**src/rtl/regfile_access_arbiter.sv**
```systemverilog
// Round-robin arbiter sharing one register file between the core (requester 0)
// and the debug/loader port (requester 1), sequencing around the one-cycle read latency.
module regfile_access_arbiter #(
  parameter int memoryDepth     = 16,
  parameter int addressBitWidth = 4,
  parameter int dataBitWidth    = 16
) (
  input  logic                       clk,
  input  logic                       rst,
  input  logic                       req0,
  input  logic                       req1,
  input  logic                       we0,
  input  logic                       we1,
  input  logic                       rs_use0,
  input  logic                       rs_use1,
  input  logic [addressBitWidth-1:0] rd_addr0,
  input  logic [addressBitWidth-1:0] rd_addr1,
  input  logic [addressBitWidth-1:0] rs_addr0,
  input  logic [addressBitWidth-1:0] rs_addr1,
  input  logic [dataBitWidth-1:0]    wdata0,
  input  logic [dataBitWidth-1:0]    wdata1,
  output logic                       gnt0,
  output logic                       gnt1,
  output logic                       done,
  output logic                       rsp_id,
  output logic [dataBitWidth-1:0]    rsp_rd_data,
  output logic [dataBitWidth-1:0]    rsp_rs_data,
  output logic                       rsp_err,
  output logic                       rf_rd_en,
  output logic                       rf_rs_en,
  output logic                       rf_wr_en,
  output logic [addressBitWidth-1:0] rf_rd_addr,
  output logic [addressBitWidth-1:0] rf_rs_addr,
  output logic [dataBitWidth-1:0]    rf_wr_data,
  input  logic [dataBitWidth-1:0]    rf_rd_data,
  input  logic [dataBitWidth-1:0]    rf_rs_data,
  input  logic                       rf_valid
);

  typedef enum logic [1:0] {IDLE, ISSUE, CAPT, DONE} state_t;

  state_t                     state_reg;
  logic                       last_gnt_reg;
  logic                       owner_reg;
  logic                       is_write_reg;
  logic                       rs_use_reg;
  logic                       err_reg;
  logic                       gnt0_reg;
  logic                       gnt1_reg;
  logic                       done_reg;
  logic                       rsp_id_reg;
  logic                       rsp_err_reg;
  logic [dataBitWidth-1:0]    rsp_rd_data_reg;
  logic [dataBitWidth-1:0]    rsp_rs_data_reg;
  logic                       rf_rd_en_reg;
  logic                       rf_rs_en_reg;
  logic                       rf_wr_en_reg;
  logic [addressBitWidth-1:0] rf_rd_addr_reg;
  logic [addressBitWidth-1:0] rf_rs_addr_reg;
  logic [dataBitWidth-1:0]    rf_wr_data_reg;

  logic                       pick1;
  logic                       sel_we;
  logic                       sel_rs_use;
  logic [addressBitWidth-1:0] sel_rd_addr;
  logic [addressBitWidth-1:0] sel_rs_addr;
  logic [dataBitWidth-1:0]    sel_wdata;
  logic                       sel_rd_ok;
  logic                       sel_rs_ok;

  // Addresses are two's complement; only 0 <= addr < memoryDepth is a real register.
  function automatic logic addr_ok(input logic [addressBitWidth-1:0] addr);
    int addr_val;
    addr_val = int'($signed(addr));
    return (addr_val >= 0) && (addr_val < memoryDepth);
  endfunction

  // On a tie the requester that was not granted last wins.
  always_comb begin
    pick1       = req1 && (!req0 || !last_gnt_reg);
    sel_we      = pick1 ? we1      : we0;
    sel_rs_use  = pick1 ? rs_use1  : rs_use0;
    sel_rd_addr = pick1 ? rd_addr1 : rd_addr0;
    sel_rs_addr = pick1 ? rs_addr1 : rs_addr0;
    sel_wdata   = pick1 ? wdata1   : wdata0;
    sel_rd_ok   = addr_ok(sel_rd_addr);
    sel_rs_ok   = addr_ok(sel_rs_addr);
  end

  always_ff @(posedge clk or posedge rst) begin
    if (rst) begin
      state_reg       <= IDLE;
      last_gnt_reg    <= 1'b1;
      owner_reg       <= 1'b0;
      is_write_reg    <= 1'b0;
      rs_use_reg      <= 1'b0;
      err_reg         <= 1'b0;
      gnt0_reg        <= 1'b0;
      gnt1_reg        <= 1'b0;
      done_reg        <= 1'b0;
      rsp_id_reg      <= 1'b0;
      rsp_err_reg     <= 1'b0;
      rsp_rd_data_reg <= '0;
      rsp_rs_data_reg <= '0;
      rf_rd_en_reg    <= 1'b0;
      rf_rs_en_reg    <= 1'b0;
      rf_wr_en_reg    <= 1'b0;
      rf_rd_addr_reg  <= '0;
      rf_rs_addr_reg  <= '0;
      rf_wr_data_reg  <= '0;
    end else begin
      gnt0_reg     <= 1'b0;
      gnt1_reg     <= 1'b0;
      done_reg     <= 1'b0;
      rf_rd_en_reg <= 1'b0;
      rf_rs_en_reg <= 1'b0;
      rf_wr_en_reg <= 1'b0;
      case (state_reg)
        IDLE: begin
          if (req0 || req1) begin
            owner_reg      <= pick1;
            last_gnt_reg   <= pick1;
            gnt0_reg       <= !pick1;
            gnt1_reg       <= pick1;
            is_write_reg   <= sel_we;
            rs_use_reg     <= !sel_we && sel_rs_use;
            rf_rd_addr_reg <= sel_rd_addr;
            rf_rs_addr_reg <= sel_rs_addr;
            rf_wr_data_reg <= sel_wdata;
            err_reg        <= !sel_rd_ok || (!sel_we && sel_rs_use && !sel_rs_ok);
            // An out-of-range write is suppressed entirely, reported only via rsp_err.
            rf_wr_en_reg   <= sel_we && sel_rd_ok;
            rf_rd_en_reg   <= !sel_we;
            rf_rs_en_reg   <= !sel_we && sel_rs_use;
            state_reg      <= ISSUE;
          end
        end
        ISSUE: begin
          if (is_write_reg) begin
            done_reg    <= 1'b1;
            rsp_id_reg  <= owner_reg;
            rsp_err_reg <= err_reg;
            state_reg   <= DONE;
          end else begin
            state_reg   <= CAPT;
          end
        end
        CAPT: begin
          rsp_rd_data_reg <= rf_rd_data;
          rsp_rs_data_reg <= rs_use_reg ? rf_rs_data : '0;
          rsp_err_reg     <= err_reg || !rf_valid;
          rsp_id_reg      <= owner_reg;
          done_reg        <= 1'b1;
          state_reg       <= DONE;
        end
        DONE: state_reg <= IDLE;
        default: state_reg <= IDLE;
      endcase
    end
  end

  assign gnt0        = gnt0_reg;
  assign gnt1        = gnt1_reg;
  assign done        = done_reg;
  assign rsp_id      = rsp_id_reg;
  assign rsp_err     = rsp_err_reg;
  assign rsp_rd_data = rsp_rd_data_reg;
  assign rsp_rs_data = rsp_rs_data_reg;
  assign rf_rd_en    = rf_rd_en_reg;
  assign rf_rs_en    = rf_rs_en_reg;
  assign rf_wr_en    = rf_wr_en_reg;
  assign rf_rd_addr  = rf_rd_addr_reg;
  assign rf_rs_addr  = rf_rs_addr_reg;
  assign rf_wr_data  = rf_wr_data_reg;

endmodule

```
**config.mk**
```make
export PLATFORM = asap7
export DESIGN_NAME = regfile_access_arbiter
export DESIGN_NICKNAME = d
export VERILOG_FILES = /design/src/rtl/regfile_access_arbiter.sv
export SDC_FILE = /design/constraint.sdc
export NUM_CORES = 1
export LEC_CHECK = 0
export BUFFER_PORTS_ARGS = -buffer_cell BUFx2_ASAP7_75t_R
export CELL_PAD_IN_SITES_DETAIL_PLACEMENT = 2
export CELL_PAD_IN_SITES_GLOBAL_PLACEMENT = 2
export CORE_UTILIZATION = 31
export CORNER = WC
export CTS_CLUSTER_SIZE = 25
export DETAILED_ROUTE_END_ITERATION = 7
export MAX_ROUTING_LAYER = M5
export PLACE_DENSITY = 0.87
export SKIP_CTS_REPAIR_TIMING = 1
export SLEW_MARGIN = 30
export SYNTH_ARGS = -nofsm -noshare
export SYNTH_HDL_FRONTEND = slang
export SYNTH_SLANG_ARGS = --single-unit
```
**constraint.sdc**
```tcl
# times in ps, capacitances in fF
create_clock -name clk -period 630 [get_ports clk]
set_input_delay 94.5 -clock clk [delete_from_list [all_inputs] [get_ports clk]]
set_output_delay 94.5 -clock clk [all_outputs]
set_load 10 [all_outputs]
```
**asap7_excerpts/config.mk**
```make
# Some lines of asap7/config.mk
# The design's config.mk overrides what is set with ?=.
export DONT_USE_CELLS          = *x1p*_ASAP7* *xp*_ASAP7*
export DONT_USE_CELLS          += SDF* ICG*
export PLACE_DENSITY ?= 0.60
export MIN_ROUTING_LAYER       ?= M2
export MIN_CLK_ROUTING_LAYER   ?= M4
export MAX_ROUTING_LAYER       ?= M7
```
**asap7_excerpts/tech.lef**
```lef
# Some lines of asap7/lef/asap7_tech_1x_201209.lef
LAYER M1
  TYPE ROUTING ;
  DIRECTION VERTICAL ;
  PITCH 0.036 ;
  WIDTH 0.018 ;
END M1
LAYER M2
  TYPE ROUTING ;
  DIRECTION HORIZONTAL ;
  WIDTH 0.018 ;
  PITCH 0.045 0.036 ;
END M2
LAYER M3
  TYPE ROUTING ;
  DIRECTION VERTICAL ;
  PITCH 0.036 ;
  WIDTH 0.018 ;
END M3
LAYER M4
  TYPE ROUTING ;
  DIRECTION HORIZONTAL ;
  PITCH 0.048 ;
  WIDTH 0.024 ;
END M4
LAYER M5
  TYPE ROUTING ;
  DIRECTION VERTICAL ;
  PITCH 0.048 ;
  WIDTH 0.024 ;
END M5
LAYER M6
  TYPE ROUTING ;
  DIRECTION HORIZONTAL ;
  PITCH 0.064 ;
  WIDTH 0.032 ;
END M6
LAYER M7
  TYPE ROUTING ;
  DIRECTION VERTICAL ;
  PITCH 0.064 ;
  WIDTH 0.032 ;
  TYPE ROUTING ;
  DIRECTION VERTICAL ;
END M7
# Some lines of asap7/lef/asap7sc7p5t_28_R_1x_220121a.lef
SITE asap7sc7p5t
  CLASS CORE ;
  SIZE 0.054 BY 0.270 ;
END asap7sc7p5t
```
**asap7_excerpts/setRC.tcl**
```tcl
# Some lines of asap7/setRC.tcl
# kohm/um and fF/um, for estimates until the routed wires are extracted.
set_layer_rc -layer M2 -resistance 4.62311E-02 -capacitance 1.84542E-01
set_layer_rc -layer M3 -resistance 3.63251E-02 -capacitance 1.53955E-01
set_layer_rc -layer M4 -resistance 2.03083E-02 -capacitance 1.89434E-01
set_layer_rc -layer M5 -resistance 1.93005E-02 -capacitance 1.71593E-01
set_layer_rc -layer M6 -resistance 1.18619E-02 -capacitance 1.76146E-01
set_layer_rc -layer M7 -resistance 1.25311E-02 -capacitance 1.47030E-01
set_wire_rc -signal -resistance 3.23151E-02 -capacitance 1.73323E-01
set_wire_rc -clock -resistance 5.13971E-02 -capacitance 1.44549E-01
```
**asap7_excerpts/cells.lib**
```liberty
/* Parts of the Liberty data used for synthesis and timing (excerpt, values as in the source). It
   holds, for a selection of cell families, the type with the most total area after synthesis of the
   first run. Some cells of the worst setup path after layout of the first run are included. Some of
   that path's arcs have their delay table, with only the index points near the path's slews and
   loads. Where several tables fit an arc's edges, the slowest sets its delay; tables that set no
   delay on this path are left out. Units and nominal conditions, the same in each file, are given
   once. Other cells, attributes and tables are omitted. */
/* asap7/lib/NLDM/asap7sc7p5t_AO_RVT_SS_nldm_211120.lib.gz */
library (asap7sc7p5t_AO_RVT_SS_nldm_211120) {
  delay_model : table_lookup;
  capacitive_load_unit (1,ff);
  leakage_power_unit : "1pW";
  time_unit : "1ps";
  voltage_unit : "1V";
  nom_temperature : 100;
  nom_voltage : 0.63;
  operating_conditions (PVT_0P63V_100C) {
    process : 1;
    temperature : 100;
    voltage : 0.63;
  }
  lu_table_template (delay_template_7x7_x1) {
    variable_1 : input_net_transition;
    variable_2 : total_output_net_capacitance;
  }
  cell (AO222x2_ASAP7_75t_R) {
    area : 0.17496;
    leakage_power () {
      value : 2685.17;
    }
    pin (Y) {
      direction : output;
      function : "(A1 * A2) + (B1 * B2) + (C1 * C2)";
      max_capacitance : 92.16;
      timing () {
        related_pin : "C1";
        timing_sense : positive_unate;
        timing_type : combinational;
        when : "(A1 * !A2 * B1 * !B2 * C2)";
        cell_rise (delay_template_7x7_x1) {
          index_1 ("80, 160");
          index_2 ("1.44, 2.88");
          values ( \
            "57.8948, 64.4042", \
            "73.1696, 80.0884" \
          );
        }
      }
    }
    pin (A1) {
      direction : input;
      capacitance : 0.505873;
    }
    pin (A2) {
      direction : input;
      capacitance : 0.476042;
    }
    pin (B1) {
      direction : input;
      capacitance : 0.502801;
    }
    pin (B2) {
      direction : input;
      capacitance : 0.460242;
    }
    pin (C1) {
      direction : input;
      capacitance : 0.547447;
    }
    pin (C2) {
      direction : input;
      capacitance : 0.504078;
    }
  }
}
/* asap7/lib/NLDM/asap7sc7p5t_INVBUF_RVT_SS_nldm_220122.lib.gz */
library (asap7sc7p5t_INVBUF_RVT_SS_nldm_211120) {
  cell (INVx1_ASAP7_75t_R) {
    area : 0.04374;
    leakage_power () {
      value : 707.158;
    }
    pin (Y) {
      direction : output;
      function : "!A";
      max_capacitance : 46.08;
    }
    pin (A) {
      direction : input;
      capacitance : 0.578766;
    }
  }
}
/* asap7/lib/NLDM/asap7sc7p5t_OA_RVT_SS_nldm_211120.lib.gz */
library (asap7sc7p5t_OA_RVT_SS_nldm_211120) {
  cell (OA21x2_ASAP7_75t_R) {
    area : 0.10206;
    leakage_power () {
      value : 2495.68;
    }
    pin (Y) {
      direction : output;
      function : "(A1 * B) + (A2 * B)";
      max_capacitance : 92.16;
    }
    pin (A1) {
      direction : input;
      capacitance : 0.513005;
    }
    pin (A2) {
      direction : input;
      capacitance : 0.542924;
    }
    pin (B) {
      direction : input;
      capacitance : 0.531608;
    }
  }
}
/* asap7/lib/NLDM/asap7sc7p5t_SEQ_RVT_SS_nldm_220123.lib */
library (asap7sc7p5t_SEQ_RVT_SS_nldm_220123) {
  lu_table_template (delay_template_7x7) {
    variable_1 : input_net_transition;
    variable_2 : total_output_net_capacitance;
  }
  cell (DFFASRHQNx1_ASAP7_75t_R) {
    area : 0.37908;
    leakage_power () {
      value : 4004.39;
    }
    pin (QN) {
      direction : output;
      function : "IQN";
      max_capacitance : 46.08;
      timing () {
        related_pin : "CLK";
        timing_sense : non_unate;
        timing_type : rising_edge;
        cell_fall (delay_template_7x7) {
          index_1 ("20, 40, 80");
          index_2 ("2.88, 5.76");
          values ( \
            "109.433, 129.978", \
            "116.347, 136.878", \
            "127.4, 147.952" \
          );
        }
      }
    }
    pin (CLK) {
      direction : input;
      capacitance : 0.433982;
    }
    pin (D) {
      direction : input;
      capacitance : 0.527811;
    }
    pin (RESETN) {
      direction : input;
      capacitance : 0.704025;
    }
    pin (SETN) {
      direction : input;
      capacitance : 1.02641;
    }
    ff (IQN,IQNN) {
      clear : "!SETN";
      clocked_on : "CLK";
      next_state : "!D";
      preset : "!RESETN";
    }
  }
}
/* asap7/lib/NLDM/asap7sc7p5t_SIMPLE_RVT_SS_nldm_211120.lib.gz */
library (asap7sc7p5t_SIMPLE_RVT_SS_nldm_211120) {
  lu_table_template (delay_template_7x7_x1) {
    variable_1 : input_net_transition;
    variable_2 : total_output_net_capacitance;
  }
  cell (AND3x1_ASAP7_75t_R) {
    area : 0.08748;
    leakage_power () {
      value : 1507.8;
    }
    pin (Y) {
      direction : output;
      function : "(A * B * C)";
      max_capacitance : 46.08;
      timing () {
        related_pin : "C";
        timing_sense : positive_unate;
        timing_type : combinational;
        cell_rise (delay_template_7x7_x1) {
          index_1 ("20, 40");
          index_2 ("5.76, 11.52, 23.04");
          values ( \
            "72.5493, 109.565, 183.218", \
            "76.3289, 113.352, 187.009" \
          );
        }
      }
    }
    pin (A) {
      direction : input;
      capacitance : 0.548668;
    }
    pin (B) {
      direction : input;
      capacitance : 0.511133;
    }
    pin (C) {
      direction : input;
      capacitance : 0.510343;
    }
  }
  cell (NAND2x1_ASAP7_75t_R) {
    area : 0.08748;
    pin (Y) {
      direction : output;
      function : "(!A) + (!B)";
      max_capacitance : 46.08;
      timing () {
        related_pin : "A";
        timing_sense : negative_unate;
        timing_type : combinational;
        cell_rise (delay_template_7x7_x1) {
          index_1 ("40, 80, 160");
          index_2 ("0.72, 1.44");
          values ( \
            "27.0473, 32.5429", \
            "36.5192, 44.0199", \
            "49.6106, 59.9014" \
          );
        }
      }
    }
    pin (A) {
      direction : input;
      capacitance : 0.924899;
    }
    pin (B) {
      direction : input;
      capacitance : 0.924444;
    }
  }
}
```
Word level (Yosys, flattened, before mapping)
Cells that the tools add are included.
- bits in registers: 71
- input bits: 89
- output and inout bits: 64
- word-level logic and storage cells: 74
- magnitude comparators: 4
- equality and inequality tests: 5
- multiplexer cells: 25
- reductions and logical operators: 21
- operator list (kind ; number):
    $mux 16 ; 2
    $mux 1 ; 16
    $lt 4x6->1 const B ; 2
    $ge 4x1->1 const B ; 2
    $mux 4 ; 2
    $pmux 2 s4 ; 1
    $logic_not 1->1 ; 7
    $logic_and 1x1->1 ; 6
    $pmux 1 s2 ; 3
    $eq 2x2->1 const B ; 2
    $logic_or 1x1->1 ; 4
    $ne 2x2->1 const B ; 2
    $reduce_and 2->1 ; 2
    $eq 2x1->1 const B ; 1
    $logic_not 2->1 ; 1
    $mux 2 ; 1
    $reduce_bool 2->1 ; 1

Depth between registers and ports, before layout
Gate-level depths: netlist of the first run.
- depth in word-level cells: 9
- gate-level depth with buffers: 6
- gate-level depth less buffers: 4

Worst setup path after synthesis of the first run
No wires, ideal clock.
- path kind: flip-flop to flip-flop
- from: register state_reg[1]
- to: register rf_wr_data_reg[0] (netlist: rf_wr_data[0])
- arrival time: 328.9 ps
- data required time: 616.1 ps
- path slack: 287.2 ps
- cell stages (with the launch flop): 6
- path buffers: 2
- cells stage by stage: DFFASRHQNx1 AND2x4 OA211x2 BUFx6f BUFx12f AO222x2
- longest elaborated chain between the ends: 2
- ends and longest elaborated chain (element ; line ; source):
    from (decl) ; 42 ; state_t state_reg;
    from (signal assigned) ; 92 ; state_reg <= IDLE;
    from (signal assigned) ; 135 ; state_reg <= ISSUE;
    from (signal assigned) ; 143 ; state_reg <= DONE;
    $logic_not 2->1 ; 118 ; case (state_reg)
    $reduce_and 2->1 (no line) ; n/a ;
    to (signal assigned) ; 129 ; rf_wr_data_reg <= sel_wdata;
    to (decl) ; 60 ; logic [dataBitWidth-1:0] rf_wr_data_reg;
Every way passes these cells.
A chain may end at the register's enable or synchronous reset.

Final worst setup path of the first run
- from: register last_gnt_reg
- to: register rf_wr_data_reg[0] (netlist: rf_wr_data[0])
- longest elaborated chain between the ends: 4
- ends and longest elaborated chain (element ; line ; source):
    from (decl) ; 43 ; logic last_gnt_reg;
    from (signal assigned) ; 122 ; last_gnt_reg <= pick1;
    $logic_not 1->1 ; 80 ; pick1 = req1 && (!req0 || !last_gnt_reg);
    $logic_or 1x1->1 ; 80 ;
    $logic_and 1x1->1 ; 80 ;
    $mux 16 ; 85 ; sel_wdata = pick1 ? wdata1 : wdata0;
Every way passes these cells.

Cells and area after synthesis of the first run, for the excerpt's cell types
- cells by type (cell ; number ; area (um^2)):
    DFFASRHQNx1 ; 71 ; 26.915
    AO222x2 ; 22 ; 3.849
    INVx1 ; 71 ; 3.106
    OA21x2 ; 20 ; 2.041
    AND3x1 ; 21 ; 1.837
    NAND2x1 ; 6 ; 0.525
    types not in the excerpt (21) ; 81 ; 8.281
    total ; 292 ; 46.554

Slew, load and delay along the final worst setup path of the first run
With extracted wires. A load is pins plus wire; the timer also models wire resistance, so a delay can differ from the table's value at that load.
- path kind: flip-flop to flip-flop
- clock arrival at the launching flip-flop: 89.7 ps
- arcs (cell ; pins ; edge in and out ; input wire delay (ps) ; slew at the input (ps) ; fanout ; load (fF) ; arc delay (ps) ; arrival at the output (ps)):
    DFFASRHQNx1 ; CLK to QN ; rise to fall ; 0.0 ; 34.4 ; 7 ; 5.47 ; 132.5 ; 222.2
    NAND2x1 ; A to Y ; fall to rise ; 0.6 ; 86.9 ; 1 ; 0.63 ; 36.6 ; 259.4
    AND3x1 ; C to Y ; rise to rise ; 0.0 ; 37.8 ; 11 ; 8.23 ; 90.9 ; 350.4
    BUFx2 ; A to Y ; rise to rise ; 1.6 ; 129.5 ; 17 ; 12.85 ; 92.3 ; 444.2
    AO222x2 ; C1 to Y ; rise to rise ; 4.1 ; 104.3 ; 1 ; 0.61 ; 58.7 ; 507.0
- arrival time: 507.0 ps
- data required time: 691.6 ps
- path slack: 184.6 ps

==> results of run 1 <==
==> path summary, 6_finish.rpt <==
kind	from	end	slack [ps]	cells past startpoint
setup / recovery	last_gnt_reg$_DFFE_PP1P_	rf_wr_data[0]$_DFFE_PP0P_	185	4
hold / removal	rf_rd_data[11]	rsp_rd_data[11]$_DFFE_PP0P_	32	2
setup reg to reg	last_gnt_reg$_DFFE_PP1P_	rf_wr_data[0]$_DFFE_PP0P_	185	4
hold reg to reg	owner_reg$_DFFE_PP0P_	rsp_id$_DFFE_PP0P_	84	1
max in group asynchronous	rst	rsp_rs_data[6]$_DFFE_PP0P_	410	6
min in group asynchronous	rst	rf_wr_data[4]$_DFFE_PP0P_	33	3
==> cell usage in the layout, fill, tap and decap left out, types with 2 or more instances in the layout <==
cell type,Yosys,routed
BUFx12f,2,2
AOI21x1,6,6
OA211x2,3,3
INVx3,0,2
AO21x1,34,34
TIEHIx1,1,71
AO222x2,22,22
NAND2x1,6,6
INVx1,71,70
BUFx4,0,9
OA31x2,2,2
AND4x1,2,2
BUFx10,0,2
AND2x2,4,4
OA21x2,20,20
BUFx2,11,159
OAI21x1,2,2
INVx5,0,2
AND3x1,21,21
DFFASRHQNx1,71,71
==> metal layers <==
metal	vias to the layer above	track usage	part of all wire
M2	1985	0.151	0.38
M1	1356	-	-
M7	-	-	0
M3	225	0.152	0.49
M6	0	-	0
M4	84	0.0308	0.079
M5	0	0.0305	0.053
==> metrics by stage <==
step	std cells	power (mW)	hold slack (ps)	setup slack, ps
4_1_cts	607	0.659	29.5	181
6_report	610	0.654	32.1	185
3_5_place_dp	591	0.585	87.0	186
2_1_floorplan	362	0.516	80.5	101
3_3_place_gp	591	0.578	85.1	196
5_1_grt	610	0.676	25.4	170
==> worst max-delay path: cells and delay by family (launching register included) <==
family / cells / cell delay [ps]
DFF: 1 / 132
and+or+nand+nor: 2 / 128
buffers and inverters: 1 / 92
AOI/OAI and AO/OA: 1 / 59
==> cell type report <==
type	count	share of cell area
well taps	90	0.0408
multi-input cells	129	0.225
flip-flops and latches	71	0.418
inverters	72	0.0496
repair buffers	161	0.189
clock inverters	3	0.00431
clock buffers	13	0.0245
tie cells	71	0.0483
==> logic make-up after synthesis <==
kind of cell	Yosys count	share of synthesized area
xor+xnor	1	0.00345
simple gates	36	0.0711
other cells	1	0.000940
flops	71	0.578
compound gates	92	0.237
buf+inv	91	0.110
==> Yosys cell counts (2+ instances only) <==
cell	count	area share
AO21x1	34	0.064
AO222x2	22	0.083
BUFx12f	2	0.011
OA21x2	20	0.044
INVx1	71	0.067
DFFASRHQNx1	71	0.58
AOI21x1	6	0.015
AND4x1	2	0.0044
AND3x1	21	0.039
OA211x2	3	0.0075
AND2x2	4	0.0075
NAND2x1	6	0.011
BUFx3	4	0.0075
OA31x2	2	0.0094
BUFx2	11	0.017
OAI21x1	2	0.0050
==> power groups by stage <==
stage                     clock [mW]  combinational, mW  sequential (mW)
after floorplan                    0              0.328            0.188
after global placement             0              0.388            0.190
after detailed placement           0              0.393            0.192
after CTS                     0.0767              0.394            0.189
after global routing          0.0798              0.406            0.191
final                         0.0752              0.391            0.188
==> flow_summary_export.csv, run 1 <==
group,metric,value,unit
placement,placed_area,61.9,µm²
worst_setup_path,slowest_delay,132,ps
layout,regArea,26.9,µm²
global_route,grt_pass1_wl,1.94,mm
timing,fmaxAchievable,2.24,GHz
die,die_height,14.3,µm
layout,multiInputGateArea,14.5,µm²
yosys,synth_async_sr_flop_share,1.00,
yosys,netlist_area,46.6,µm²
layout,nNetsFinal,604,
timing,period_minus_slack,445,ps
yosys,synthFlopType,"DFFASRHQNx1",
clock_network,clk_latency,90,ps
timing,rsz0062_at_grt,"false",
pwr,power.switching,0.319,mW
worst_setup_path,worstSetupPathType,"reg2reg",
pwr,power_frac_comb,0.598,
yosys,yosysSeqAreaShare,0.578,
clock_network,cts_buffer_depth,2,
timing,finalSetupViolCount,0,
timing,drv_slew,0,
route,wl_m3,606,µm
yosys,synth.avg_cell_area,0.159,µm²
clock_network,cts.reportedPaths.clkPinSlew,37,ps
layout,diodes,0,
pwr,p_sw_frac,0.488,
die,io_pins,153,
die,fp.dieW,14.3,µm
min_path,hold_class,"in2reg",
timing,tns,0,ps
worst_setup_path,crit_path_start_kind,"flop",
timing,finalCritPeriodShare,0.707,
layout,fillers,975,
pwr,p_leak,572,nW
worst_setup_path,cp.arrival,507,ps
timing,timing.slew.headroom,0.423,
route,dr_wl_m4,98,µm
status,status,"complete, no violations",
route,dr_total_vias,3650,
pwr,power.internal,0.335,mW
yosys,synth_warnings,1,
yosys,synth_seq_cells,71,
clock_network,root_buffer,"BUFx4",
worst_setup_path,crit_path_end_kind,"flop",
timing,finalHoldViolations,0,
timing,clock_skew,5.69,ps
pwr,clkPwrFrac,0.115,
pwr,peakVddDrop,0.00212,V
placement,port_buffers,152,
die,initial_core_util,0.314,
route,drtAntennaViolNets,0,
worst_setup_path,worstPathMaxFanout,17,
layout,utilization,0.434,
worst_setup_path,crit_slowest_cell,"DFFASRHQNx1",
pwr,power_density,10200,mW/mm²
route,drtPass1Iterations,3,
timing,tightest_slew,185,ps
global_route,grt_pass1_vias,3817,
placement,hpwl,981,µm
clock_network,htreeDepth,3,
global_route,grt_overflow,0,
route,drt-m2-wl,463,µm
global_route,grt_max_degree,45,
route,drcViolationCount,0,
die,core_area,148,µm²
layout,drive_gt1_frac,0.446,
die,dieArea,203,µm²
route,drtIter0Drc,79,
clock_network,numCtsBuffers,9,
route,vias_per_cell,5.98,
yosys,synthCells,292,
yosys,yosysUniqueCellTypes,27,
route,wl_per_cell,2.02,µm
die,num_rows,45,
flow_run,maxCapViolations,0,
worst_setup_path,cp_data_required_time,692,ps
global_route,grt_usage,0.0969,
placement,gp_congestion,0.601,
clock_network,cts_tree,"built",
clock_network,cts.sink_count,71,
layout,finish.instance_area,64.3,µm²
layout,area_growth,38.1,%
pwr,sequentialPowerShare,0.287,
route,wl,1.23,mm
worst_setup_path,cp_cell_sequence,"NAND2x1 > AND3x1 > BUFx2 > AO222x2",
(Power assumes the default switching activity.)
==> run 2, diff against run 1 <==
- clock period: 630 -> 470 ps (I/O delays scaled with it)
==> flow_summary_export.csv, run 2 (same netlist as run 1, synthesis figures left out) <==
group,metric,value,unit
status,status,"complete, no violations",
global_route,grt_overflow,0,
placement,port_buffers,152,
clock_network,htreeDepth,3,
route,wl,1.25,mm
timing,tns,0,ps
route,wl_per_cell,2.06,µm
worst_setup_path,cp_data_required_time,531,ps
route,dr_wl_m4,88,µm
layout,nNetsFinal,602,
worst_setup_path,worstPathMaxFanout,19,
timing,timing.slew.headroom,0.418,
route,vias_per_cell,5.97,
layout,area_growth,37.0,%
pwr,power_density,13700,mW/mm²
global_route,grt_max_degree,49,
timing,drv_slew,0,
min_path,hold_class,"in2reg",
worst_setup_path,cp.arrival,451,ps
timing,fmaxAchievable,2.56,GHz
placement,hpwl,994,µm
timing,holdWs,9.67,ps
layout,diodes,0,
clock_network,cts_buffer_depth,2,
layout,layout_commonest_cell,"BUFx2",
timing,clock_skew,6.76,ps
die,dieArea,203,µm²
route,drtPass1Iterations,3,
clock_network,root_buffer,"BUFx4",
worst_setup_path,crit_path_end_kind,"flop",
timing,rsz0062_at_grt,"false",
layout,utilization,0.430,
worst_setup_path,crit_path_start_kind,"flop",
route,drtIter0Drc,90,
die,num_rows,45,
placement,dp_cells,591,
timing,finalCritPeriodShare,0.831,
die,die_height,14.3,µm
route,drt-m2-wl,454,µm
layout,final_cells,608,
die,fp.dieW,14.3,µm
timing,tightest_slew,186,ps
clock_network,cts.reportedPaths.clkPinSlew,37,ps
route,dr_total_vias,3627,
clock_network,clk_latency,91,ps
die,core_area,148,µm²
timing,finalSetupViolCount,0,
global_route,grt_usage,0.0989,
clock_network,cts.sink_count,71,
global_route,grt_pass1_wl,1.98,mm
route,drcViolationCount,0,
route,drtAntennaViolNets,0,
route,highest_layer,"M5",
flow_run,maxCapViolations,0,
clock_network,numCtsBuffers,9,
clock_network,cts_tree,"built",
timing,period_minus_slack,390,ps
global_route,grt_pass1_vias,3814,
die,initial_core_util,0.314,
layout,drive_gt1_frac,0.444,
pwr,p_leak,561,nW
layout,mostFrequentLayoutCells,"BUFx2 (156), DFFASRHQNx1 (71), TIEHIx1 (71), INVx1 (70), AO21x1 (34)",
die,io_pins,153,
worst_setup_path,worstSetupPathType,"reg2reg",
timing,finalHoldViolations,0,
placement,gp_congestion,0.600,
pwr,peakVddDrop,0.00258,V
route,wl_m3,628,µm
run 2: area by class of cell:
class | count | area [µm²]
Fill cell | 934 | 84.5
Multi-Input combinational cell | 129 | 14.5
Tie cell | 71 | 3.11
Timing Repair Buffer | 159 | 11.7
Inverter | 72 | 3.19
Clock buffer | 12 | 1.47
Tap cell | 90 | 2.62
Clock inverter | 4 | 0.321
Sequential cell | 71 | 26.9
run 2: worst paths after layout:
path / start / end / slack, ps / cells after the start
setup / recovery: state_reg[1]$_DFFE_PP0P_ / rsp_err$_DFFE_PP0P_ / 80 / 5
hold / removal: rf_rd_data[0] / rsp_rd_data[0]$_DFFE_PP0P_ / 10 / 2
setup reg to reg: state_reg[1]$_DFFE_PP0P_ / rsp_err$_DFFE_PP0P_ / 80 / 5
hold reg to reg: is_write_reg$_DFFE_PP0P_ / is_write_reg$_DFFE_PP0P_ / 85 / 1
max in group asynchronous: rst / rsp_rs_data[4]$_DFFE_PP0P_ / 283 / 4
min in group asynchronous: rst / rf_wr_data[2]$_DFFE_PP0P_ / 25 / 3
run 2: where the power goes:
group          leakage, nW  internal, mW  switching [mW]
clock                 30.6        0.0481          0.0493
sequential             168         0.228          0.0245
combinational          363         0.170           0.354
run 2: layer usage:
| layer | up-vias | track usage |
|---|---|---|
| M1 | 1352 | - |
| M2 | 1951 | 0.152 |
| M3 | 227 | 0.157 |
| M4 | 97 | 0.0266 |
| M5 | 0 | 0.0365 |
| M6 | 0 | - |
| M7 | - | - |
run 2: stage by stage:
step	cell area [µm²]	worst slack [ps]	total power, mW
final	63.8	79.6	0.874
after global routing	63.8	64.4	0.903
after floorplan	49.6	127	0.691
after global placement	61.9	90.1	0.775
after CTS	63.7	76.2	0.880
after detailed placement	61.9	79.6	0.783
run 2: critical path, cell delays in order, from the launching register on:
cell and delay, ps:
DFFASRHQNx1 117, INVx2 67, NAND2x1 29, BUFx2 67, OA21x2 55, AOI21x1 18
==> run 3, diff against run 2 <==
- CORE_UTILIZATION: 31 -> 28
- PLACE_DENSITY: 0.87 -> 0.83
- clock period: 470 -> 335 ps (I/O delays scaled with it)
==> flow_summary_export.csv, run 3 (same netlist as run 1, synthesis figures left out) <==
group,metric,value,unit
worst_setup_path,worstSetupPathType,"reg2reg",
timing,finalHoldViolations,0,
clock_network,htreeDepth,3,
layout,nNetsFinal,695,
global_route,grt_overflow,0,
placement,gp_congestion,0.598,
pwr,power_density,18000,mW/mm²
route,dr_total_vias,4059,
timing,clock_skew,5.85,ps
global_route,grt_pass1_wl,2.01,mm
worst_setup_path,rr_startpoint,"state_reg[1]$_DFFE_PP0P_",
timing,fmaxAchievable,2.98,GHz
layout,drive_gt1_frac,0.532,
die,initial_core_util,0.285,
timing,rsz0062_at_grt,"true",
clock_network,root_buffer,"BUFx4",
die,fp.dieW,14.9,µm
global_route,grt_max_degree,33,
clock_network,cts_tree,"built",
layout,mostFrequentLayoutCells,"BUFx2 (216), DFFASRHQNx1 (71), TIEHIx1 (71), INVx1 (70), AO21x1 (34)",
worst_setup_path,cp.arrival,419,ps
pwr,fin_total_pwr,1.30,mW
status,status,"finished with violations",
worst_setup_path,crit_path_end_kind,"flop",
worst_setup_path,worstRegToRegCells,4,
layout,utilization,0.440,
route,drtIter0Drc,94,
route,drtAntennaViolNets,0,
min_path,hold_class,"in2reg",
route,vias_per_cell,5.76,
worst_setup_path,crit_path_start_kind,"flop",
clock_network,clk_latency,89,ps
timing,holdWs,7.92,ps
worst_setup_path,cp_data_required_time,419,ps
worst_setup_path,r2r_slack,-0.3,ps
timing,period_minus_slack,335,ps
clock_network,cts.reportedPaths.clkPinSlew,32,ps
worst_setup_path,worstPathMaxFanout,12,
route,drcViolationCount,0,
route,wl_per_cell,2.16,µm
timing,finalCritPeriodShare,1.00,
timing,finalSetupViolCount,1,
placement,port_buffers,152,
global_route,grt_pass1_vias,3955,
worst_setup_path,r2r-end,"rf_wr_data[6]$_DFFE_PP0P_",
layout,regArea,26.9,µm²
layout,layout_commonest_cell,"BUFx2",
timing,timing.slew.headroom,0.505,
pwr,p_leak,700,nW
timing,fin_ws,-0.258,ps
die,num_rows,47,
clock_network,cts_buffer_depth,2,
layout,diodes,0,
status,violations,"negative setup slack",
die,core_area,163,µm²
clock_network,numCtsBuffers,9,
layout,multiInputGateArea,14.6,µm²
route,drtPass1Iterations,4,
timing,drv_slew,0,
die,die_height,14.9,µm
clock_network,cts.sink_count,71,
die,io_pins,153,
layout,area_growth,54.3,%
worst_setup_path,cp-endpoint,"rf_wr_data[6]$_DFFE_PP0P_",
placement,place_ws,-11.9,ps
layout,fillers,1099,
global_route,grt_usage,0.0921,
flow_run,maxCapViolations,0,
worst_setup_path,cp-startpoint,"state_reg[1]$_DFFE_PP0P_",
die,dieArea,222,µm²
placement,hpwl,1.01,mm
pwr,peakVddDrop,0.00321,V
route,wl,1.52,mm
timing,tightest_slew,158,ps
[run 3: cell types whose count changed in the layout (fill, tap and decap cells not counted), sizes merged]
cell  previous run  this run
INV             76        74
BUF            171       266
[run 3: how the worst min path moves through the flow]
stage	to	from	depth (start not counted)
after floorplan	rf_rd_en$_DFF_PP0_	we0	1
after global placement	is_write_reg$_DFFE_PP0P_	is_write_reg$_DFFE_PP0P_	1
after detailed placement	is_write_reg$_DFFE_PP0P_	is_write_reg$_DFFE_PP0P_	1
after CTS	rsp_rd_data[2]$_DFFE_PP0P_	rf_rd_data[2]	2
after global routing	rsp_rs_data[12]$_DFFE_PP0P_	rf_rs_data[12]	3
final	rsp_rs_data[0]$_DFFE_PP0P_	rf_rs_data[0]	3
[run 3: final cells by class]
type / instances / area share
Inverter: 72 / 0.0444
Sequential cell: 71 / 0.375
Timing Repair Buffer: 252 / 0.273
Clock inverter: 2 / 0.00223
Multi-Input combinational cell: 129 / 0.204
Tap cell: 94 / 0.0382
Tie cell: 71 / 0.0432
Clock buffer: 14 / 0.0211
[run 3: routing by layer]
| metal | wire length, µm | GRT usage |
|---|---|---|
| M2 | 546 | 0.140 |
| M3 | 785 | 0.142 |
| M4 | 103 | 0.0310 |
| M5 | 84 | 0.0336 |
| M6 | 0 | - |
| M7 | 0 | - |
[run 3: per-stage QoR]
step | cells | TNS, ps | instance area, µm²
after floorplan | 362 | -53.7 | 49.7
after global placement | 607 | -0.879 | 63.4
after detailed placement | 607 | -134 | 63.4
after CTS | 623 | -252 | 65.1
after global routing | 705 | -113 | 71.8
final | 705 | -0.258 | 71.8
[run 3: critical path: stages, from the launching register on]
cell and delay, ps:
DFFASRHQNx1 102, AND2x4 44, OA211x2 78, BUFx12f 40, AO222x2 64
[run 3: power breakdown]
group / internal [mW] / total, mW / switching [mW]
clock: 0.0642 / 0.130 / 0.0660
combinational: 0.290 / 0.813 / 0.523
sequential: 0.319 / 0.352 / 0.0324
total: 0.673 / 1.30 / 0.621
